<file path="src/rtl/ring_osc_freq_counter.sv">
// Gated edge counter for a ring oscillator: enables the chain, lets it settle, counts rising edges.
// Optional macro RO_CNT_SATURATE_EN: saturate the edge counter instead of wrapping.
module ring_osc_freq_counter #(
  parameter int SETTLE_CYCLES = 8,
  parameter int GATE_CYCLES   = 1024,
  parameter int CNT_W         = 16
) (
  input  logic             clk,
  input  logic             rst,
  input  logic             start,
  input  logic             osc_in,
  output logic             osc_en,
  output logic             busy,
  output logic             done,
  output logic [CNT_W-1:0] count,
  output logic             overflow
);

  localparam int MAX_CYC = (SETTLE_CYCLES > GATE_CYCLES) ? SETTLE_CYCLES : GATE_CYCLES;
  localparam int TW      = $clog2(MAX_CYC + 1);

  localparam logic [1:0] S_IDLE   = 2'd0;
  localparam logic [1:0] S_WARMUP = 2'd1;
  localparam logic [1:0] S_COUNT  = 2'd2;
  localparam logic [1:0] S_DONE   = 2'd3;

  localparam logic [TW-1:0] SETTLE_LOAD = TW'(SETTLE_CYCLES - 1);
  localparam logic [TW-1:0] GATE_LOAD   = TW'(GATE_CYCLES - 1);

  logic [1:0]       state_reg;
  logic [TW-1:0]    timer_reg;
  logic             s1_reg, s2_reg, s3_reg;
  logic [CNT_W-1:0] cnt_reg;
  logic             ovf_reg;
  logic [CNT_W-1:0] count_reg;
  logic             overflow_reg;
  logic             osc_en_reg, busy_reg, done_reg;

  logic             edge_det;
  logic             cnt_full;
  logic             inc;
  logic [CNT_W-1:0] cnt_inc;
  logic [CNT_W-1:0] cnt_next;
  logic             ovf_next;

  assign edge_det = s2_reg & ~s3_reg;
  assign cnt_full = &cnt_reg;
  assign inc      = edge_det && (state_reg == S_COUNT);

`ifdef RO_CNT_SATURATE_EN
  assign cnt_inc = cnt_full ? cnt_reg : cnt_reg + 1'b1;
`else
  assign cnt_inc = cnt_reg + 1'b1;
`endif

  assign cnt_next = inc ? cnt_inc : cnt_reg;
  assign ovf_next = ovf_reg | (inc & cnt_full);

  always_ff @(posedge clk or posedge rst) begin
    if (rst) begin
      state_reg    <= S_IDLE;
      timer_reg    <= '0;
      s1_reg       <= 1'b0;
      s2_reg       <= 1'b0;
      s3_reg       <= 1'b0;
      cnt_reg      <= '0;
      ovf_reg      <= 1'b0;
      count_reg    <= '0;
      overflow_reg <= 1'b0;
      osc_en_reg   <= 1'b0;
      busy_reg     <= 1'b0;
      done_reg     <= 1'b0;
    end else begin
      s1_reg <= osc_in;
      s2_reg <= s1_reg;
      s3_reg <= s2_reg;
      case (state_reg)
        S_IDLE: begin
          if (start) begin
            state_reg  <= S_WARMUP;
            timer_reg  <= SETTLE_LOAD;
            cnt_reg    <= '0;
            ovf_reg    <= 1'b0;
            osc_en_reg <= 1'b1;
            busy_reg   <= 1'b1;
          end
        end
        S_WARMUP: begin
          if (timer_reg == '0) begin
            state_reg <= S_COUNT;
            timer_reg <= GATE_LOAD;
          end else begin
            timer_reg <= timer_reg - 1'b1;
          end
        end
        S_COUNT: begin
          cnt_reg <= cnt_next;
          ovf_reg <= ovf_next;
          // last gate cycle: its edge is folded into the published result
          if (timer_reg == '0) begin
            state_reg    <= S_DONE;
            timer_reg    <= '0;
            count_reg    <= cnt_next;
            overflow_reg <= ovf_next;
            done_reg     <= 1'b1;
            osc_en_reg   <= 1'b0;
            busy_reg     <= 1'b0;
          end else begin
            timer_reg <= timer_reg - 1'b1;
          end
        end
        default: begin
          state_reg <= S_IDLE;
          timer_reg <= '0;
          done_reg  <= 1'b0;
        end
      endcase
    end
  end

  assign osc_en   = osc_en_reg;
  assign busy     = busy_reg;
  assign done     = done_reg;
  assign count    = count_reg;
  assign overflow = overflow_reg;

endmodule
</file>
<file path="config.mk">
export PLATFORM = asap7
export DESIGN_NAME = ring_osc_freq_counter
export DESIGN_NICKNAME = d
export VERILOG_FILES = /design/src/rtl/ring_osc_freq_counter.sv
export SDC_FILE = /design/constraint.sdc
export NUM_CORES = 1
export LEC_CHECK = 0
export BUFFER_PORTS_ARGS = -buffer_cell BUFx4_ASAP7_75t_R
export CORE_ASPECT_RATIO = 0.7
export CORE_MARGIN = 1
export CORE_UTILIZATION = 50
export CORNER = TC
export CTS_CLUSTER_SIZE = 10
export DETAILED_ROUTE_END_ITERATION = 16
export PLACE_DENSITY = 0.7
export SETUP_SLACK_MARGIN = 5.0
export SLEW_MARGIN = 0
export SYNTH_ARGS = -nofsm -noshare
export SYNTH_HDL_FRONTEND = slang
export SYNTH_SLANG_ARGS = --single-unit
</file>
<file path="constraint.sdc">
# times in ps, capacitances in fF
create_clock -name clk -period 940 [get_ports clk]
set_clock_uncertainty 20 [all_clocks]
set_input_delay 188 -clock clk [delete_from_list [all_inputs] [get_ports clk]]
set_output_delay 188 -clock clk [all_outputs]
set_load 10 [all_outputs]
</file>
==> flow_summary.toml, run 1 <==
[layout]
final_cell_area_um2 = 46.48
nets = 344
antennaDiodeCount = 0
drive_above_1_share_pct = 23.46
area_growth_pct = 14.63
final_cell_mix = "DFFASRHQNx1 (52), TIEHIx1 (52), INVx1 (35), AO21x1 (32), BUFx4 (28)"
fill_cells = 395
utilization_pct = 59.63
register_area_um2 = 19.71
multi_input_area_um2 = 18.04

[sta]
min_period_over_period_pct = 42.36
min_period_ps = 398.2
slew_violations = 0
setup_viol = 0
hold_viol = 0
rsz0062_at_grt = "no"
tns_ps = 0
fmax_mhz = 2511
whs_ps = 26.09
worst_pin_slew_ps = 248.8
relSlewSlack_pct = 22.26

[clocking]
cts_buffers = 5
post-cts-setup-buffers = 0
cts_hold_buf = 0
h-tree-depth = 2
clk_latency_ps = 59
clkSinkCount = 52
cts_resized = 0
root_buffer = "BUFx4"
clkSlewWorstSetupHoldPaths_ps = 28
cts_tree = "built"
clk_path_buf_depth = 2

[critical_path]
worst_setup_path_end_kind = "flip-flop"
cp.arrival_ps = 433
path_max_fanout = 31
critical_path_class = "reg -> reg"
cp-start-kind = "flip-flop"
crit_required_ps = 975
cpLargestDelayFamily = "buffers and inverters"
path_cells = "INVx1, AND2x2, AND3x1, BUFx3, INVx1, AO21x1"
cp_common_cell = "INVx1"
max_stage_delay_ps = 95
cpMaxStageDelayCell = "DFFASRHQNx1"
worst-path-buf-inv = 3

[synth]
synth_compound_area_share_pct = 21.79
synth_comb_area_leader = "compound AO/OA/AOI/OAI gates"
ys_seq_area_share_pct = 48.62
synth_area_leader_cell = "DFFASRHQNx1"
synth.top_cells.by_area = "DFFASRHQNx1 (49%), AO21x1 (6.9%), INVx1 (3.9%)"
synth_cells = 273
syn-mean-instance-area_um2 = 0.1485
synthAdderAreaFrac_pct = 0.3236
synth_top_area_share_pct = 48.62
async_flop_share_pct = 100.0
synth-seq-cells = 52
ys_types = 32
yosys.area_share.simple_pct = 18.37
yosysWarnings = 1
synthXorXnorAreaFrac_pct = 3.991
synth_area_um2 = 40.55
synth_ff_type = "DFFASRHQNx1"

[flow_run]
drv_cap = 0

[route]
wl_um = 662
antenna_left = 0
drc = 0
first_pass_iters = 3
drt_iter0_drc = 62
m2Wirelength_um = 294
via_count = 2612
wl_per_cell_um = 1.676
wl_m3_um = 307
m4_length_um = 47
routed_via_density = 6.613

[run_status]
outcome = "complete, no violations"

[die]
start_util_pct = 52.02
num_rows = 27
die_h_um = 9.534
num_io_pins = 24
coreArea_um2 = 77.94
die_area_um2 = 121.7
fp.dieW_um = 12.76

[placed_design]
gp_congestion = 0.5293
hpwl_um = 460.8
dpl-instance-area_um2 = 45.62
portBuffers = 23

[grt]
grt_max_degree = 53
overflow = 0
grt_pass1_vias = 2327
grt_pass1_wl_um = 1106
track_usage_pct = 6.999

[hold_path]
hold_class = "reg -> reg"

[power]
p_per_area_mw_per_mm2 = 4279
ir_drop_v = 0.002490
p_leak_nw = 34.34
total_power_uw = 198.9
## final cells by class
class / count / share of cell area (%)
inverters: 36 / 3.419
well taps: 54 / 3.388
multi-input cells: 169 / 38.80
clock buffers: 7 / 1.694
tie cells: 52 / 4.893
clock inverters: 1 / 0.1568
repair buffers: 24 / 5.238
flip-flops and latches: 52 / 42.41
## per-stage QoR
step	std cells	worst slack [ps]
4_1_cts	395	539.8
2_1_floorplan	324	551.3
5_1_grt	395	524.0
3_3_place_gp	387	510.8
6_report	395	541.8
3_5_place_dp	387	509.4
## final timing paths
kind	startpoint	slack (ps)	cells after the start	end
worst min register to register	s1_reg	26	1	s2_reg
worst min-delay path	s1_reg	26	1	s2_reg
worst max-delay path	state_reg[1]	542	6	count[2]
min in group asynchronous	rst	156	2	timer_reg[5]
worst max register to register	state_reg[1]	542	6	count[2]
max in group asynchronous	rst	681	2	s3_reg
## routing by layer
metal	part of all wire, %	global-route usage [%]	vias to the layer above
M1	-	-	996
M2	44	17.70	1477
M3	46	12.92	123
M4	7.1	2.023	16
M5	1.8	1.650	0
M6	0	0	0
M7	0	0	-
## power breakdown
group	internal (mW)	leakage, nW	switching, mW	total [mW]
registers	0.0632	7.84	0.0155	0.0787
clock network	0.0156	1.05	0.0207	0.0363
logic	0.0408	25.4	0.0430	0.0839
## cells in the mapped netlist, drive strengths merged, types with 2 or more instances
library cell,n
AO32,4
AOI21,11
XOR2,5
OR5,3
AND3,10
NAND3,2
AO31,5
OR2,6
INV,36
OR4,6
NAND2,17
BUF,15
OA211,2
AND2,8
DFFASRHQN,52
OAI22,3
OA21,14
OR3,10
AO21,33
OAI21,4
NOR2,15
XNOR2,5
## logic make-up after synthesis
| family | count (synthesis) |
|---|---|
| buf+inv | 51 |
| simple gates | 79 |
| flops | 52 |
| xor+xnor | 10 |
| other cells | 1 |
| fa+ha+maj | 1 |
| compound gates | 79 |
(Power assumes the default switching activity.)
==> inputs of run 2 (changes only) <==
- clock period: 940 -> 380 ps (I/O delays scaled with it)
==> flow_summary.toml, run 2 (same netlist as run 1, synthesis figures left out) <==
[run_status]
outcome = "complete, no violations"

[route]
first_pass_iters = 2
drc = 0
antenna_left = 0
wl_per_cell_um = 1.660
via_count = 2664
routed_via_density = 6.610
wl_um = 669
drt_iter0_drc = 57

[clocking]
clkSinkCount = 52
post-cts-setup-buffers = 0
h-tree-depth = 2
root_buffer = "BUFx4"
clkSlewWorstSetupHoldPaths_ps = 28
cts_hold_buf = 0
clk_path_buf_depth = 2
clk_latency_ps = 58
cts_tree = "built"
cts_resized = 0
cts_buffers = 5

[critical_path]
r2r_cells = 5
r2r-start = "cnt_reg[1]"
path_max_fanout = 12
cp_common_cell = "OR5x1"
critical_path.startpoint = "cnt_reg[1]"
cp-start-kind = "flip-flop"
critical_path_class = "reg -> reg"
cp.arrival_ps = 362
cpMaxStageDelayCell = "OR5x1"
crit_required_ps = 402
max_stage_delay_ps = 78
worst_setup_path_end_kind = "flip-flop"
path_cells = "OR2x2, OR5x1, OR5x1, XOR2x2, AO21x2"

[placed_design]
place_ws_ps = 46.36
gp_congestion = 0.5449
place_inst = 394
portBuffers = 23
hpwl_um = 478.3

[sta]
min_period_over_period_pct = 89.42
rsz0062_at_grt = "no"
hold_viol = 0
worst_pin_slew_ps = 231.2
slew_violations = 0
min_period_ps = 339.8
relSlewSlack_pct = 27.74
setup_viol = 0
setup_slack_ps = 40.19
fmax_mhz = 2943
tns_ps = 0

[layout]
nets = 352
antennaDiodeCount = 0
fin_cells = 403
utilization_pct = 60.59
area_growth_pct = 16.47
drive_above_1_share_pct = 25.21
fill_cells = 417
final_cell_mix = "DFFASRHQNx1 (52), TIEHIx1 (52), INVx1 (35), AO21x1 (32), BUFx4 (28)"

[die]
start_util_pct = 52.02
coreArea_um2 = 77.94
fp.dieW_um = 12.76
die_area_um2 = 121.7
num_rows = 27
die_h_um = 9.534
num_io_pins = 24

[power]
p_leak_nw = 35.99
ir_drop_v = 0.005448
p_per_area_mw_per_mm2 = 10520

[grt]
busiest_layer = "M2"
overflow = 0
m4_usage_pct = 1.990
grt_pass1_vias = 2361
track_usage_pct = 7.153
grt_max_degree = 53
gr-usage-m3_pct = 12.45
grt_pass1_wl_um = 1120
use_m2_pct = 19.13

[hold_path]
worstHoldPathCells = 2
min_from = "osc_in"
hold_class = "in -> reg"

[flow_run]
drv_cap = 0
## run 2: changes by cell type in the layout (fill, tap and decap cells not counted), sizes merged
cell / delta
BUF: +8
## run 2: where the power goes
group,switching [mW],leakage (nW),internal (mW)
Clock,0.0492,1.05,0.0387
Sequential,0.0320,7.84,0.156
Combinational,0.116,27.1,0.105
## run 2: worst paths after layout
check	end	slack, ps
min reg2reg	s2_reg	26
max reg2reg	count[15]	40
max in group asynchronous	count[4]	239
min	s1_reg	19
max	count[15]	40
min in group asynchronous	timer_reg[5]	55
## run 2: worst max-delay path: cells and delay by family, from the launching register on
family,cells,cell delay [ps]
simple gates,3,177
flops,1,64
xor+xnor,1,42
compound gates,1,20
## run 2: cell type report
class	instances	area, µm²	share of cell area [%]
clock buffer	7	0.7873	1.667
clock inverter	1	0.07290	0.1544
inverter	36	1.589	3.365
multi-input combinational	169	18.04	38.19
sequential	52	19.71	41.74
tap	54	1.575	3.334
tie	52	2.274	4.816
timing repair buffer	32	3.178	6.730
## run 2: per-layer routing
metal  share of wire (%)  routed length, µm
M4                   8.5                 57
M7                     0                  0
M3                    45                298
M2                    45                302
M5                   1.5                 10
M6                     0                  0
## run 2: through the flow
stage / instance area (µm²) / hold slack (ps) / power (mW)
final: 47.22 / 18.86 / 0.4968
after global routing: 47.22 / 15.52 / 0.5159
after CTS: 47.15 / 1.022 / 0.4979
after detailed placement: 46.29 / 28.51 / 0.4113
after global placement: 46.29 / 29.15 / 0.4081
after floorplan: 42.78 / 26.63 / 0.3848
==> inputs of run 3 (changes only) <==
- CELL_PAD_IN_SITES_DETAIL_PLACEMENT: not set -> 1
- CELL_PAD_IN_SITES_GLOBAL_PLACEMENT: not set -> 2
- CORE_UTILIZATION: 50 -> 41
- PLACE_DENSITY: 0.7 -> not set
- PLACE_DENSITY_LB_ADDON: not set -> 0.1
==> flow_summary.toml, run 3 (same netlist as run 1, synthesis figures left out) <==
[critical_path]
worst_setup_path_end_kind = "flip-flop"
crit_required_ps = 403
r2r_cells = 5
cp.arrival_ps = 361
critical_path.startpoint = "cnt_reg[1]"
r2r-end = "count[15]"
r2r-start = "cnt_reg[1]"
cp-start-kind = "flip-flop"
crit_end = "count[15]"
reg2reg_slack_ps = 42
path_max_fanout = 11
critical_path_class = "reg -> reg"

[placed_design]
gp_congestion = 0.5136
hpwl_um = 574.6
portBuffers = 23
place_inst = 408
place_ws_ps = 47.52

[grt]
grt_pass1_vias = 2608
track_usage_pct = 6.937
grt_max_degree = 28
overflow = 0
grt_pass1_wl_um = 1284

[route]
antenna_left = 0
first_pass_iters = 2
m4_length_um = 45
wl_per_cell_um = 1.892
drt_iter0_drc = 103
top_layer_used = "M5"
wl_um = 789
drc = 0
via_count = 2757
m2Wirelength_um = 368
wl_m3_um = 359
routed_via_density = 6.612

[clocking]
clk_path_buf_depth = 2
h-tree-depth = 2
clkSlewWorstSetupHoldPaths_ps = 28
cts_resized = 0
clkSinkCount = 52
cts_tree = "built"
clk_latency_ps = 60
root_buffer = "BUFx4"
cts_buffers = 5

[die]
coreArea_um2 = 95.79
start_util_pct = 42.33
die_h_um = 10.32
num_rows = 30
num_io_pins = 24
fp.dieW_um = 13.89
die_area_um2 = 143.3

[hold_path]
hold_class = "in -> reg"

[layout]
antennaDiodeCount = 0
fin_cells = 417
area_growth_pct = 19.49
nets = 360
final_cell_mix = "DFFASRHQNx1 (52), TIEHIx1 (52), INVx1 (35), AO21x1 (32), BUFx4 (28)"
drive_above_1_share_pct = 26.89

[sta]
relSlewSlack_pct = 61.14
setup_viol = 0
min_period_over_period_pct = 88.90
hold_viol = 0
min_period_ps = 337.8
setup_slack_ps = 42.16
rsz0062_at_grt = "no"
tns_ps = 0
whs_ps = 17.87
worst_pin_slew_ps = 124.3
fmax_mhz = 2960
slew_violations = 0

[run_status]
outcome = "complete, no violations"

[power]
ir_drop_v = 0.002627
p_per_area_mw_per_mm2 = 10820
p_leak_nw = 38.07

[flow_run]
drv_cap = 0
-- run 3: cell type report --
| type | count | area [µm²] |
|---|---|---|
| Clock buffer | 8 | 1.094 |
| Fill cell | 647 | 47.34 |
| Inverter | 36 | 1.589 |
| Multi-Input combinational cell | 169 | 18.04 |
| Sequential cell | 52 | 19.71 |
| Tap cell | 60 | 1.750 |
| Tie cell | 52 | 2.274 |
| Timing Repair Buffer | 40 | 3.995 |
-- run 3: routing by layer --
layer,track usage (%),vias up
M1,-,1028
M2,17.70,1617
M3,12.56,97
M4,2.131,15
M5,1.676,0
M6,0,0
M7,0,-
-- run 3: worst min-delay path by stage --
stage	startpoint	to	slack, ps	cells after the start
5_1_grt	osc_in	s1_reg	14	2
3_3_place_gp	s1_reg	s2_reg	28	1
4_1_cts	osc_in	s1_reg	17	2
2_1_floorplan	s1_reg	s2_reg	27	1
6_report	osc_in	s1_reg	18	2
3_5_place_dp	s1_reg	s2_reg	28	1
-- run 3: what timing repair did --
item	in CTS	in global routing
hold buffers	1	0
setup buffers	0	0
endpoints found under the hold margin	1	0
-- run 3: worst max-delay path, stage by stage, from the launching register on --
cell	delay, ps
DFFASRHQNx1	65
OR2x2	28
OR5x1	77
OR5x1	70
XOR2x2	41
AO21x2	20
-- run 3: report_power, final --
part | internal, mW | switching, mW
Sequential | 0.156 | 0.0303
Clock | 0.0548 | 0.0520
Combinational | 0.110 | 0.121
Total | 0.321 | 0.203
-- run 3: metrics by stage --
stage	area [µm²]	power (mW)	util (%)
after floorplan	42.78	0.3848	-
after global placement	47.28	0.4166	49.36
after detailed placement	47.28	0.4203	49.36
after CTS	48.45	0.5261	50.58
after global routing	48.45	0.5443	50.58
final	48.45	0.5243	50.58
